**config.mk**
```make
export PLATFORM = asap7
export DESIGN_NAME = param_multicycle_cpu
export DESIGN_NICKNAME = d
export VERILOG_FILES = /design/src/rtl/param_multicycle_cpu.sv
export SDC_FILE = /design/constraint.sdc
export NUM_CORES = 1
export LEC_CHECK = 0
export ABC_AREA = 1
export BUFFER_PORTS_ARGS = -buffer_cell BUFx2_ASAP7_75t_R
export CAP_MARGIN = 10
export CORE_UTILIZATION = 30
export CORNER = WC
export CTS_CLUSTER_SIZE = 8
export DETAILED_ROUTE_END_ITERATION = 8
export PLACE_DENSITY_LB_ADDON = 0.2
export SLEW_MARGIN = 0
export SYNTH_ARGS = -nofsm -noshare
export SYNTH_HDL_FRONTEND = slang
export SYNTH_SLANG_ARGS = --single-unit
export TNS_END_PERCENT = 100
```
**constraint.sdc**
```tcl
# times in ps, capacitances in fF
create_clock -name clk -period 1950 [get_ports clk]
set_input_delay 195 -clock clk [delete_from_list [all_inputs] [get_ports clk]]
set_output_delay 195 -clock clk [all_outputs]
set_load 3 [all_outputs]
```
**src/rtl/param_multicycle_cpu.sv**
```systemverilog
// rtl/param_multicycle_cpu.sv - parametrised multicycle processor core with run/done handshake
module param_multicycle_cpu #(
    parameter int DATA_W   = 16,
    parameter int NUM_REGS = 8
) (
    input  logic                        clk,
    input  logic                        resetn,
    input  logic                        run,
    input  logic [DATA_W-1:0]           iin,
    output logic                        busy,
    output logic                        done,
    output logic                        illegal,
    output logic [DATA_W-1:0]           bus,
    output logic                        flag_z,
    output logic                        flag_c,
    input  logic [$clog2(NUM_REGS)-1:0] dbg_sel,
    output logic [DATA_W-1:0]           dbg_data
);

    localparam int REG_AW = $clog2(NUM_REGS);
    localparam int IMM_W  = DATA_W - 3 - REG_AW;

    localparam logic [1:0] T0 = 2'd0;
    localparam logic [1:0] T1 = 2'd1;
    localparam logic [1:0] T2 = 2'd2;
    localparam logic [1:0] T3 = 2'd3;

    localparam logic [2:0] OP_MV  = 3'b000;
    localparam logic [2:0] OP_MVI = 3'b001;
    localparam logic [2:0] OP_ADD = 3'b010;
    localparam logic [2:0] OP_SUB = 3'b011;
    localparam logic [2:0] OP_AND = 3'b100;
    localparam logic [2:0] OP_OR  = 3'b101;
    localparam logic [2:0] OP_XOR = 3'b110;
    localparam logic [2:0] OP_ILL = 3'b111;

    logic [1:0]        state;
    logic [DATA_W-1:0] ir;
    logic [DATA_W-1:0] regs [NUM_REGS];
    logic [DATA_W-1:0] a_reg;
    logic [DATA_W-1:0] r_reg;

    logic [2:0]        op;
    logic [REG_AW-1:0] rx;
    logic [REG_AW-1:0] ry;
    logic [DATA_W-1:0] imm_ext;
    logic [DATA_W-1:0] alu_res;
    logic              alu_c;
    logic [DATA_W:0]   sum_ext;
    logic [DATA_W:0]   diff_ext;
    logic              wr_en;

    // Instruction fields; the immediate shares the rY positions and runs down to bit 0
    assign op      = ir[DATA_W-1 -: 3];
    assign rx      = ir[DATA_W-4 -: REG_AW];
    assign ry      = ir[IMM_W-1 -: REG_AW];
    assign imm_ext = {{(DATA_W-IMM_W){ir[IMM_W-1]}}, ir[IMM_W-1:0]};

    assign busy     = (state != T0);
    assign dbg_data = regs[dbg_sel];

    // Register-file write happens at the final edge of mv/mvi (T1) and of ALU ops (T3)
    assign wr_en = ((state == T1) && ((op == OP_MV) || (op == OP_MVI))) || (state == T3);

    // Bus source selection per step
    always_comb begin
        bus = '0;
        case (state)
            T1: begin
                case (op)
                    OP_MV:   bus = regs[ry];
                    OP_MVI:  bus = imm_ext;
                    OP_ILL:  bus = '0;
                    default: bus = regs[rx];
                endcase
            end
            T2:      bus = regs[ry];
            T3:      bus = r_reg;
            default: bus = '0;
        endcase
    end

    // ALU: A operand from staging register, B operand from the bus; carry of sub is no-borrow
    always_comb begin
        sum_ext  = {1'b0, a_reg} + {1'b0, bus};
        diff_ext = {1'b0, a_reg} - {1'b0, bus};
        alu_res  = '0;
        alu_c    = 1'b0;
        case (op)
            OP_ADD: begin
                alu_res = sum_ext[DATA_W-1:0];
                alu_c   = sum_ext[DATA_W];
            end
            OP_SUB: begin
                alu_res = diff_ext[DATA_W-1:0];
                alu_c   = ~diff_ext[DATA_W];
            end
            OP_AND:  alu_res = a_reg & bus;
            OP_OR:   alu_res = a_reg | bus;
            OP_XOR:  alu_res = a_reg ^ bus;
            default: alu_res = '0;
        endcase
    end

    // Step sequencer with instruction latch and registered completion pulses
    always_ff @(posedge clk or negedge resetn) begin
        if (!resetn) begin
            state   <= T0;
            ir      <= '0;
            done    <= 1'b0;
            illegal <= 1'b0;
        end else begin
            done    <= 1'b0;
            illegal <= 1'b0;
            case (state)
                T0: begin
                    if (run) begin
                        ir    <= iin;
                        state <= T1;
                    end
                end
                T1: begin
                    case (op)
                        OP_MV, OP_MVI: begin
                            state <= T0;
                            done  <= 1'b1;
                        end
                        OP_ILL: begin
                            state   <= T0;
                            done    <= 1'b1;
                            illegal <= 1'b1;
                        end
                        default: state <= T2;
                    endcase
                end
                T2:      state <= T3;
                default: begin
                    state <= T0;
                    done  <= 1'b1;
                end
            endcase
        end
    end

    // General register file, written from the bus
    always_ff @(posedge clk or negedge resetn) begin
        if (!resetn) begin
            for (int i = 0; i < NUM_REGS; i++) begin
                regs[i] <= '0;
            end
        end else if (wr_en) begin
            regs[rx] <= bus;
        end
    end

    // A/R staging registers and flags, updated only by ALU instructions
    always_ff @(posedge clk or negedge resetn) begin
        if (!resetn) begin
            a_reg  <= '0;
            r_reg  <= '0;
            flag_z <= 1'b0;
            flag_c <= 1'b0;
        end else begin
            if ((state == T1) && (op != OP_MV) && (op != OP_MVI) && (op != OP_ILL)) begin
                a_reg <= bus;
            end
            if (state == T2) begin
                r_reg  <= alu_res;
                flag_z <= (alu_res == '0);
                flag_c <= alu_c;
            end
        end
    end

endmodule

```
==> Yosys cells after proc, flatten, opt, wreduce, memory -nomap -nowiden <==
Cells that the tools add are included.
{ "totals": {"register_bits": 182, "inputBits": 22, "out_inout_bits": 37, "elab_cells": 80} }
{ "classes": {"add_sub_neg": 2, "magnitude_cmp": 4, "n_eq_ne": 13, "muxes": 23, "bitwise": 7, "reduce_logical": 15} }
{ "ops": {"columns": ["operator", "n"], "rows": [
  ["binary-select mux 16 bit (select 3 bit)", 3],
  ["bitwise mux 128 bit", 1],
  ["2-to-1 mux 16 bit", 7],
  ["case mux 16 bit (3 select lines)", 2],
  ["case mux 16 bit (5 select lines)", 1],
  ["demux 16 bit (select 3 bit)", 1],
  ["adder 16 x 16 -> 17 bit", 1],
  ["subtractor 16 x 16 -> 17 bit", 1],
  ["AND 16 bit", 1],
  ["zero test 16 bit", 1],
  ["bitwise OR 16 bit", 1],
  ["bitwise XOR 16 bit", 1],
  ["equality test 3 bit, second input constant", 4],
  ["greater-or-equal comparator 4 bit, second input constant", 3],
  ["inverter 3 -> 4 bit", 3],
  ["equality test 3 x 2 -> 1 bit, second input constant", 2],
  ["case mux 2 bit (3 select lines)", 1],
  ["logical AND 1 bit", 5],
  ["equality test 2 bit, second input constant", 2],
  ["< comparator 4 x 1 -> 1 bit, second input constant", 1],
  ["2-to-1 mux 2 bit", 2],
  ["case mux 1 bit (2 select lines)", 2],
  ["equality test 3 x 1 -> 1 bit, second input constant", 1],
  ["zero test 3 bit", 1],
  ["13 further kinds", 16]
]} }

==> Logic depth before layout (Yosys ltp) <==
Gate-level depths: netlist of the first run.
{ "logic_depth": {"ltp_word": 9, "mapped_depth": 31, "ltp_nobuf": 30} }

==> Worst setup path after synthesis of the first run <==
OpenSTA, ideal clock, no wires.
{ "synth_path": {"kind": "register to register", "start": "register ir[12]", "end": "register flag_z", "setup_time_ps": 12.8, "t_arrival_ps": 1012.1, "t_required_ps": 1937.2, "setup_slack_ps": 925.2, "stages_incl_launch_ff": 29, "path_buffers": 3, "synth_period_minus_slack_ps": 1024.8, "path_cell_list": "DFFASRHQNx1 > INVx1 > NAND2x1 > BUFx2 > OR3x1 > NAND2x1 > NOR2x1 > AOI21x1 > NOR2x1 > BUFx2 > XOR2x2 > NAND2x1 > NOR2x1 > NAND3x1 > NAND2x1 > AO32x1 > BUFx2 > FAx1 > INVx1 > AO32x1 > AOI21x1 > OAI21x1 > NOR3x1 > NAND2x1 > NOR3x1 > NAND3x1 > NOR3x1 > NAND3x1 > OAI21x1"} }
{ "synth_via": {"elab_chain_len": 9, "word_cells_on_any_way": 13, "classes_between": "add/sub (2); mux (6); bitwise (4); reduce/logical (1)"} }
{ "synth_lines": {"columns": ["item", "line_no", "source"], "rows": [
  ["start: declaration", "38", "logic [DATA_W-1:0] ir;"],
  ["start signal: assignment", "118", "ir <= iin;"],
  ["inverter 3 -> 4 bit (not written as such) (*)", "74", "default: bus = regs[rx];"],
  ["binary-select mux 16 bit (select 3 bit) (*)", "74", null],
  ["2-to-1 mux 16 bit (not written as such) (*) (2 in series)", "74", null],
  ["case mux 16 bit (3 select lines) (*)", "70", "case (op)"],
  ["case mux 16 bit (3 select lines) (*)", "68", "case (state)"],
  ["subtractor 16 x 16 -> 17 bit (tied with other cells)", "86", "diff_ext = {1'b0, a_reg} - {1'b0, bus};"],
  ["case mux 16 bit (5 select lines) (*)", "89", "case (op)"],
  ["zero test 16 bit (*)", "169", "flag_z <= (alu_res == '0);"],
  ["end signal: assignment", "169", null],
  ["end: declaration", "14", "output logic flag_z,"]
]} }
Mark *: on every way between the ends. The rest lies on a longest branch, timed or not. The select of a mux whose other input is x is not followed.
A chain may end at the register's enable or synchronous reset.

==> Final worst setup path of the first run <==
{ "layout_path": {"start": "register ir[7]", "end": "register flag_z"} }
{ "layout_via": {"elab_chain_len": 9, "word_cells_on_any_way": 13, "classes_between": "add/sub (2); mux (6); bitwise (4); reduce/logical (1)"} }
{ "layout_lines": {"columns": ["item", "line_no"], "rows": [
  ["inverter 3 -> 4 bit (not written as such)", "71, 77"],
  ["binary-select mux 16 bit (select 3 bit)", "71, 77"],
  ["2-to-1 mux 16 bit (not written as such) (2 in series)", "71, 77"],
  ["case mux 16 bit (3 select lines)", "70"],
  ["case mux 16 bit (3 select lines) (*)", "68"],
  ["subtractor 16 x 16 -> 17 bit (tied with other cells)", "86"],
  ["case mux 16 bit (5 select lines) (*)", "89"],
  ["zero test 16 bit (*)", "169"]
]} }
Marked as above.

==> results of run 1 <==
## cell type report
class                           instances  area, sq um
Fill cell                            3851          511
Multi-Input combinational cell       1421          141
Sequential cell                       182         69.0
Inverter                              246         11.3
Tie cell                              182         7.96
Tap cell                              256         7.46
Timing Repair Buffer                   90         6.94
Clock buffer                           20         5.89
Clock inverter                         12         2.13
## cells in the final DEF (no fill, tap or decap), types with 3 or more instances in the layout
master,Yosys,final
AOI22x1,10,10
CKINVDCx5p33,0,3
OAI21x1,170,170
INVx4,4,5
AOI211x1,9,9
NAND3x1,19,19
AND3x1,17,17
BUFx8,0,3
NAND2x1,207,207
DFFASRHQNx1,182,182
INVx3,2,7
AO21x1,323,323
OAI22x1,4,4
BUFx3,14,4
OR3x1,17,17
INVx6,1,4
XOR2x2,10,10
OA21x2,132,132
BUFx16f,0,16
INVx1,231,225
INVx2,8,11
NAND2x2,3,3
MAJx2,8,8
NOR2x2,13,13
FAx1,4,4
AO32x1,3,3
BUFx5,0,5
OR2x2,8,8
BUFx2,99,80
AOI21x1,97,97
TIEHIx1,1,182
AND2x2,49,49
NOR2x1,295,295
NOR3x1,17,17
## logic make-up (layout without fill, tap and decap cells)
group / count (synthesis) / in the layout / share of synthesized area, %
flops: 182 / 182 / 29.9
buf+inv: 366 / 368 / 8.93
fa+ha+maj: 12 / 12 / 0.808
xor+xnor: 10 / 10 / 0.694
other cells: 1 / 182 / 0.0189
compound gates: 752 / 752 / 33.5
simple gates: 647 / 647 / 26.2
## power groups by stage
| stage | Combinational (W) | Sequential [W] | Clock (W) |
|---|---|---|---|
| after floorplan | 0.000456 | 0.000141 | 0 |
| after global placement | 0.000528 | 0.000151 | 0 |
| after detailed placement | 0.000530 | 0.000151 | 0 |
| after CTS | 0.000530 | 0.000150 | 0.0000973 |
| after global routing | 0.000556 | 0.000152 | 0.000100 |
| final | 0.000530 | 0.000150 | 0.0000961 |
## layer usage
metal	GRT usage (%)	share of wire [%]	vias to the layer above
M4	2.34	8.3	92
M2	22.7	40	10690
M6	0	0	0
M5	1.46	1.3	0
M1	-	-	6572
M3	19.7	50	1012
M7	0	0	-
## through the flow
step,hold WS (ps),setup slack [ps]
global route,90.1,525
floorplan,96.7,925
CTS,90.9,593
finish,91.5,581
detailed placement,103,601
global placement,103,605
## worst paths after layout
path	endpoint	start	slack (ps)	cells past startpoint
min in group clk	ir[9]	iin[9]	102	2
setup reg to reg	flag_z	ir[7]	581	28
setup / recovery	flag_z	ir[7]	581	28
hold reg to reg	r_reg[2]	r_reg[2]	104	2
max in group asynchronous	regs[89]	resetn	1506	3
hold / removal	ir[0]	resetn	92	1
==> results by group, run 1 <==
Run status
  • Outcome: finished, final reports clean

Cells and area
  • Layout area overhead: 9.12%
  • Final net count: 2,166
  • Share of cells above drive strength 1: 17.1%
  • Post-route cell area: 252 sq um
  • Core Util, Final: 33.0%
  • Most flop-heavy register: regs
  • ANT cells: 0
  • Layout Cells excl Fill: 2,409
  • Number of flip-flops in the largest register: 128

Synthesis
  • Yosys top cell area share: 29.9%
  • Post-Synthesis Cell Area: 231 sq um
  • Synth cell count leaders: 323 x AO21x1, 295 x NOR2x1, 231 x INVx1, 207 x NAND2x1, 182 x DFFASRHQNx1
  • YS warnings: 1
  • Mapped Cells: 1,970
  • Count leader, synth: AO21x1
  • Register area share after synthesis: 29.9%
  • Syn Area/Cell: 0.117 sq um
  • Yosys top cell by area: DFFASRHQNx1
  • Async SR Flop Fraction: 100%
  • Synth unique cells: 37
  • Largest cells by area after synthesis: DFFASRHQNx1 30%, AO21x1 12%, NOR2x1 11%, OAI21x1 8.6%, NAND2x1 7.8%
  • Primary FF master, synth: DFFASRHQNx1
  • #FFs+latches synth: 182

Pwr
  • Sw power: 0.000418 W
  • Cell Int Power: 0.000355 W
  • PwrDens: 3080 nW/um^2
  • Clock Power Share: 12.4%
  • Max IR drop VDD: 0.00109 V
  • Lkg Pwr: 2570 nW
  • Sequential power share: 19.3%
  • Combinational power share: 68.3%
  • Switching share of power: 53.9%
  • Overall power: 0.000776 W

Routing
  • WL final: 7.04 mm
  • DRC viols: 0
  • Via count: 18,366
  • Iter 0 DRT Violations: 349
  • Post-DRT Antenna Nets: 0
  • Vias per cell: 7.62
  • M3 wire len: 3.54 mm
  • Router iterations before antenna repair: 4
  • Routed length on M2: 2.82 mm
  • Routed length on M4: 584 um
  • WL per Instance: 2.92 um

Place
  • GPL Wtd Cong: 0.585
  • Hpwl dp: 5.07 mm
  • Placed cells: 2,377
  • Dpl cell area: 244 sq um
  • Port bufs: 58

GRT
  • Vias in the first global route: 15,810
  • Global-route wire length before repair: 10.2 mm
  • GRT Overall Usage: 9.52%
  • Total grt overflow: 0
  • Largest net degree at the start of global routing: 74

Die
  • DIE HEIGHT: 29.7 um
  • Num rows: 102
  • Die W: 29.7 um
  • Die ar.: 885 sq um
  • I/O pins: 59
  • Initial Util: 30.3%
  • Core Region: 763 sq um

Worst setup path
  • Crit Path Max Fanout: 44
  • CP endpoint kind: flop
  • Crit-path max cell delay: 145 ps
  • Startpoint Class: flop
  • Worst path arrival time: 1479 ps
  • Buf/Inv on CP: 4
  • CP required: 2060 ps
  • Kind of critical path: reg -> reg
  • Crit-path slowest cell: BUFx2
  • Largest delay share family, worst path: buffers and inverters
  • Most frequent CP cell: OAI21x1

Clock network
  • Post-CTS sizing: 0
  • Hold buffers post-CTS: 0
  • # H-tree levels: 4
  • CTS Buffer Depth: 2
  • Root Buffer: BUFx8
  • Clock latency on the worst-skew pair: 127 ps
  • TritonCTS Sinks: 182
  • CTS Buf Count: 17
  • Clk slew on worst S/H paths: 22 ps
  • Post-CTS setup buffer count: 0
  • CTS tree: done

Timing
  • Final min period: 1369 ps
  • Relative max-transition margin: 16.3%
  • Worst Tran Pin Value: 268 ps
  • Fmax: 730 MHz
  • Final Skew: 14.8 ps
  • RSZ-0062 raised after global routing: no
  • Tcrit/Tclk final: 70.2%
  • Fin. max-slew vios: 0
  • Final hold violation count: 0
  • Final Setup Violations: 0
  • Total negative slack: 0 ps

Min path
  • Hold Crit Class: in -> async

Flow run
  • Max-Cap Viols: 0
(Power assumes the default switching activity.)
==> run 2: changes to the inputs <==
clock period = 1274 ps   (was 1950 ps; I/O delays follow)
==> results by group, run 2 (same netlist as run 1, synthesis figures left out) <==
Run status
  • Outcome: finished, final reports clean (unchanged)

Die
  • Die ar.: 885 sq um (unchanged)
  • Core Region: 763 sq um (unchanged)
  • Die W: 29.7 um (unchanged)
  • I/O pins: 59 (unchanged)
  • DIE HEIGHT: 29.7 um (unchanged)
  • Initial Util: 30.3% (unchanged)
  • Num rows: 102 (unchanged)

Routing
  • Post-DRT Antenna Nets: 0 (unchanged)
  • WL per Instance: 2.89 um (was 2.92 um)
  • Vias per cell: 7.52 (was 7.62)
  • Via count: 18,264 (was 18,366)
  • Iter 0 DRT Violations: 409 (was 349)
  • WL final: 7.03 mm (was 7.04 mm)
  • Routed length on M2: 2.98 mm (was 2.82 mm)
  • Router iterations before antenna repair: 4 (unchanged)
  • DRC viols: 0 (unchanged)
  • M3 wire len: 3.40 mm (was 3.54 mm)
  • Routed length on M4: 558 um (was 584 um)

Place
  • GPL Wtd Cong: 0.608 (was 0.585)
  • Hpwl dp: 5.18 mm (was 5.07 mm)
  • Dpl cell area: 246 sq um (was 244 sq um)
  • Port bufs: 58 (unchanged)

Worst setup path
  • Most frequent CP cell: NAND2x1 (was OAI21x1)
  • Buf/Inv on CP: 3 (was 4)
  • Worst Reg-to-Reg Cells: 28 (unchanged)
  • Largest delay share family, worst path: simple AND/OR/NAND/NOR gates (was buffers and inverters)
  • CP endpoint kind: flop (unchanged)
  • Startpoint Class: flop (unchanged)
  • Worst path arrival time: 1303 ps (was 1479 ps)
  • Reg2Reg Capture Point: flag_z (unchanged)
  • Kind of critical path: reg -> reg (unchanged)
  • Crit-path max cell delay: 153 ps (was 145 ps)
  • Worst r2r src: ir[14] (was ir[7])
  • R2R setup slack: 79 ps (was 581 ps)
  • CP required: 1382 ps (was 2060 ps)
  • Crit-path slowest cell: DFFASRHQNx1 (was BUFx2)
  • Crit Path Max Fanout: 20 (was 44)

Timing
  • Final hold violation count: 0 (unchanged)
  • Final Setup Violations: 0 (unchanged)
  • Total negative slack: 0 ps (unchanged)
  • RSZ-0062 raised after global routing: no (unchanged)
  • Worst Tran Pin Value: 275 ps (was 268 ps)
  • Tcrit/Tclk final: 93.8% (was 70.2%)
  • Final Skew: 11.0 ps (was 14.8 ps)
  • Fmax: 837 MHz (was 730 MHz)
  • Final min period: 1195 ps (was 1369 ps)
  • Relative max-transition margin: 14.1% (was 16.3%)
  • Fin. max-slew vios: 0 (unchanged)

Cells and area
  • Most common cell after layout, fill and taps aside: AO21x1 (unchanged)
  • Most flop-heavy register: regs (unchanged)
  • Number of flip-flops in the largest register: 128 (unchanged)
  • Layout area overhead: 9.68% (was 9.12%)
  • Share of cells above drive strength 1: 17.9% (was 17.1%)
  • Final net count: 2,185 (was 2,166)
  • Post-route cell area: 253 sq um (was 252 sq um)
  • Most frequent cells in the layout: 323 x AO21x1, 295 x NOR2x1, 225 x INVx1 (unchanged)
  • ANT cells: 0 (unchanged)

Clock network
  • Hold buffers post-CTS: 0 (unchanged)
  • # H-tree levels: 4 (unchanged)
  • Post-CTS sizing: 0 (unchanged)
  • CTS tree: done (unchanged)
  • TritonCTS Sinks: 182 (unchanged)
  • Clock latency on the worst-skew pair: 122 ps (was 127 ps)
  • CTS Buffer Depth: 2 (unchanged)
  • CTS Buf Count: 17 (unchanged)
  • Post-CTS setup buffer count: 0 (unchanged)
  • Clk slew on worst S/H paths: 21 ps (was 22 ps)
  • Root Buffer: BUFx8 (unchanged)

Pwr
  • Lkg Pwr: 2610 nW (was 2570 nW)
  • PwrDens: 4730 nW/um^2 (was 3080 nW/um^2)
  • Max IR drop VDD: 0.00142 V (was 0.00109 V)

GRT
  • Largest net degree at the start of global routing: 71 (was 74)
  • Vias in the first global route: 15,676 (was 15,810)
  • GRT Overall Usage: 9.45% (was 9.52%)
  • Global-route wire length before repair: 10.1 mm (was 10.2 mm)
  • Total grt overflow: 0 (unchanged)

Flow run
  • Max-Cap Viols: 0 (unchanged)

Min path
  • Hold Crit Class: in -> async (unchanged)
==> run 2: power by group <==
group / internal, W / switching [W]
Sequential: 0.000178 / 0.0000512
Combinational: 0.000289 / 0.000531
Clock: 0.0000880 / 0.0000591
Total: 0.000556 / 0.000641
==> run 2: layout make-up <==
| cell class | count | area (sq um) |
|---|---|---|
| flip-flops and latches | 182 | 69.0 |
| clock buffers | 25 | 6.59 |
| clock inverters | 7 | 0.889 |
| tie cells | 182 | 7.96 |
| multi-input cells | 1421 | 141 |
| well taps | 256 | 7.46 |
| inverters | 246 | 11.3 |
| fillers | 3828 | 510 |
| repair buffers | 109 | 8.79 |
==> run 2: routing by layer <==
| metal | up-vias | part of all wire (%) | GRT usage [%] |
|---|---|---|---|
| M1 | 6611 | - | - |
| M6 | 0 | 0 | 0 |
| M3 | 985 | 48 | 18.9 |
| M5 | 0 | 1.3 | 1.38 |
| M4 | 75 | 7.9 | 2.35 |
| M2 | 10593 | 42 | 23.4 |
| M7 | - | 0 | 0 |
==> run 2: stage by stage <==
stage	setup slack, ps	total power, W	utilization [%]	std cells	hold slack, ps
after floorplan	249	0.000912	-	2151	96.7
after global placement	108	0.00105	32.2	2396	103
after detailed placement	92.3	0.00105	32.2	2396	104
after CTS	82.5	0.00120	33.2	2428	21.9
after global routing	18.6	0.00125	33.2	2428	17.5
final	78.7	0.00120	33.2	2428	25.8
==> run 2: worst max path at each step <==
stage                     startpoint  endpoint  slack, ps  depth (start not counted)
after floorplan               ir[12]    flag_z        249                         28
after global placement        ir[14]    flag_z        108                         28
after detailed placement      ir[14]    flag_z         92                         28
after CTS                     ir[14]    flag_z         83                         28
after global routing          ir[14]    flag_z         19                         28
final                         ir[14]    flag_z         79                         28
==> run 3: changes to the inputs <==
CORE_ASPECT_RATIO = 0.9   (was default)
==> results by group, run 3 (same netlist as run 1, synthesis figures left out) <==
Run status
  • Outcome: finished, final reports clean (unchanged)

Worst setup path
  • Most frequent CP cell: NAND2x1 (unchanged)
  • Buf/Inv on CP: 2 (was 3)
  • CP endpoint kind: flop (unchanged)
  • Worst path arrival time: 1288 ps (was 1303 ps)
  • Crit Path Max Fanout: 10 (was 20)
  • Startpoint Class: flop (unchanged)
  • CP required: 1383 ps (was 1382 ps)
  • Largest delay share family, worst path: simple AND/OR/NAND/NOR gates (unchanged)
  • Crit-path slowest cell: DFFASRHQNx1 (unchanged)
  • Crit-path max cell delay: 154 ps (was 153 ps)
  • Kind of critical path: reg -> reg (unchanged)

Clock network
  • CTS Buffer Depth: 2 (unchanged)
  • Root Buffer: BUFx8 (unchanged)
  • Hold buffers post-CTS: 0 (unchanged)
  • TritonCTS Sinks: 182 (unchanged)
  • Post-CTS sizing: 0 (unchanged)
  • CTS Buf Count: 17 (unchanged)
  • CTS tree: done (unchanged)
  • # H-tree levels: 4 (unchanged)
  • Clk slew on worst S/H paths: 23 ps (was 21 ps)
  • Clock latency on the worst-skew pair: 125 ps (was 122 ps)
  • Post-CTS setup buffer count: 0 (unchanged)

GRT
  • GRT Overall Usage: 9.91% (was 9.45%)
  • Global-route wire length before repair: 10.4 mm (was 10.1 mm)
  • Largest net degree at the start of global routing: 72 (was 71)
  • Total grt overflow: 0 (unchanged)
  • Vias in the first global route: 15,918 (was 15,676)

Place
  • Placed cells: 2,383 (was 2,396)
  • GPL Wtd Cong: 0.598 (was 0.608)
  • Hpwl dp: 5.26 mm (was 5.18 mm)
  • DP Worst Slack: 110 ps (was 92.3 ps)
  • Port bufs: 58 (unchanged)

Cells and area
  • ANT cells: 0 (unchanged)
  • Most flop-heavy register: regs (unchanged)
  • Most frequent cells in the layout: 323 x AO21x1, 295 x NOR2x1, 225 x INVx1 (unchanged)
  • Final net count: 2,185 (unchanged)
  • Layout area overhead: 9.50% (was 9.68%)
  • Number of flip-flops in the largest register: 128 (unchanged)
  • FF+latch area: 69.0 sq um (unchanged)
  • Layout Cells excl Fill: 2,415 (was 2,428)
  • Fill cells: 3,873 (was 3,828)
  • Most common cell after layout, fill and taps aside: AO21x1 (unchanged)
  • Area of the multi-input gates: 141 sq um (unchanged)
  • Share of cells above drive strength 1: 17.9% (unchanged)

Die
  • DIE HEIGHT: 28.3 um (was 29.7 um)
  • Core Region: 765 sq um (was 763 sq um)
  • Initial Util: 30.2% (was 30.3%)
  • Num rows: 97 (was 102)
  • Die ar.: 885 sq um (about the same)
  • I/O pins: 59 (unchanged)
  • Die W: 31.2 um (was 29.7 um)

Routing
  • Via count: 18,398 (was 18,264)
  • DRC viols: 0 (unchanged)
  • Post-DRT Antenna Nets: 0 (unchanged)
  • Router iterations before antenna repair: 4 (unchanged)
  • Vias per cell: 7.62 (was 7.52)
  • WL per Instance: 2.99 um (was 2.89 um)
  • Iter 0 DRT Violations: 328 (was 409)
  • WL final: 7.23 mm (was 7.03 mm)

Timing
  • Relative max-transition margin: 15.6% (was 14.1%)
  • Final Skew: 11.8 ps (was 11.0 ps)
  • Fin. max-slew vios: 0 (unchanged)
  • Final min period: 1179 ps (was 1195 ps)
  • Final Setup Violations: 0 (unchanged)
  • Worst Tran Pin Value: 270 ps (was 275 ps)
  • Total negative slack: 0 ps (unchanged)
  • RSZ-0062 raised after global routing: no (unchanged)
  • Min setup slack post-route: 95.5 ps (was 78.7 ps)
  • Final hold violation count: 0 (unchanged)
  • Fmax: 849 MHz (was 837 MHz)
  • Tcrit/Tclk final: 92.5% (was 93.8%)

Pwr
  • Lkg Pwr: 2610 nW (about the same)
  • Max IR drop VDD: 0.00168 V (was 0.00142 V)
  • PwrDens: 4750 nW/um^2 (was 4730 nW/um^2)

Flow run
  • Max-Cap Viols: 0 (unchanged)

Min path
  • Hold Crit Class: in -> async (unchanged)
==> run 3: cell types whose count changed in the layout (fill, tap and decap cells not counted) <==
cell / before / now
BUFx2: 91 / 92
INVx6: 3 / 2
INVx5: 1 / 2
BUFx5: 8 / 7
INVx3: 6 / 5
INVx4: 6 / 7
==> run 3: layout make-up <==
class | instances | area share (%)
Multi-Input combinational cell | 1421 | 55.9
Sequential cell | 182 | 27.3
Inverter | 246 | 4.48
Timing Repair Buffer | 109 | 3.46
Tie cell | 182 | 3.15
Tap cell | 243 | 2.80
Clock buffer | 25 | 2.61
Clock inverter | 7 | 0.352
==> run 3: through the flow <==
stage / instance area [sq um] / util, % / hold WS (ps) / power, W
2_1_floorplan: 239 / - / 96.7 / 0.000912
3_3_place_gp: 245 / 32.1 / 103 / 0.00105
3_5_place_dp: 245 / 32.1 / 102 / 0.00105
4_1_cts: 253 / 33.1 / 23.2 / 0.00120
5_1_grt: 253 / 33.1 / 14.5 / 0.00125
6_report: 253 / 33.1 / 21.9 / 0.00120
==> run 3: path summary, 6_finish.rpt <==
| kind | from | to | slack (ps) | cells past startpoint |
|---|---|---|---|---|
| max reg2reg | ir[14] | flag_z | 95 | 28 |
| min | resetn | regs[7] | 22 | 1 |
| min reg2reg | r_reg[5] | r_reg[5] | 102 | 2 |
| max | ir[14] | flag_z | 95 | 28 |
| max in group asynchronous | resetn | regs[110] | 1009 | 2 |
| min in group clk | iin[4] | ir[4] | 33 | 2 |
==> run 3: report_power, final <==
group / internal, W / switching (W)
combinational: 0.000289 / 0.000533
sequential: 0.000178 / 0.0000500
clock: 0.0000881 / 0.0000605
==> run 3: per-layer routing <==
metal	wire length, um	global-route usage (%)
M2	2910	24.0
M3	3630	20.5
M4	592	1.93
M5	104	1.67
M6	0	0
M7	0	0
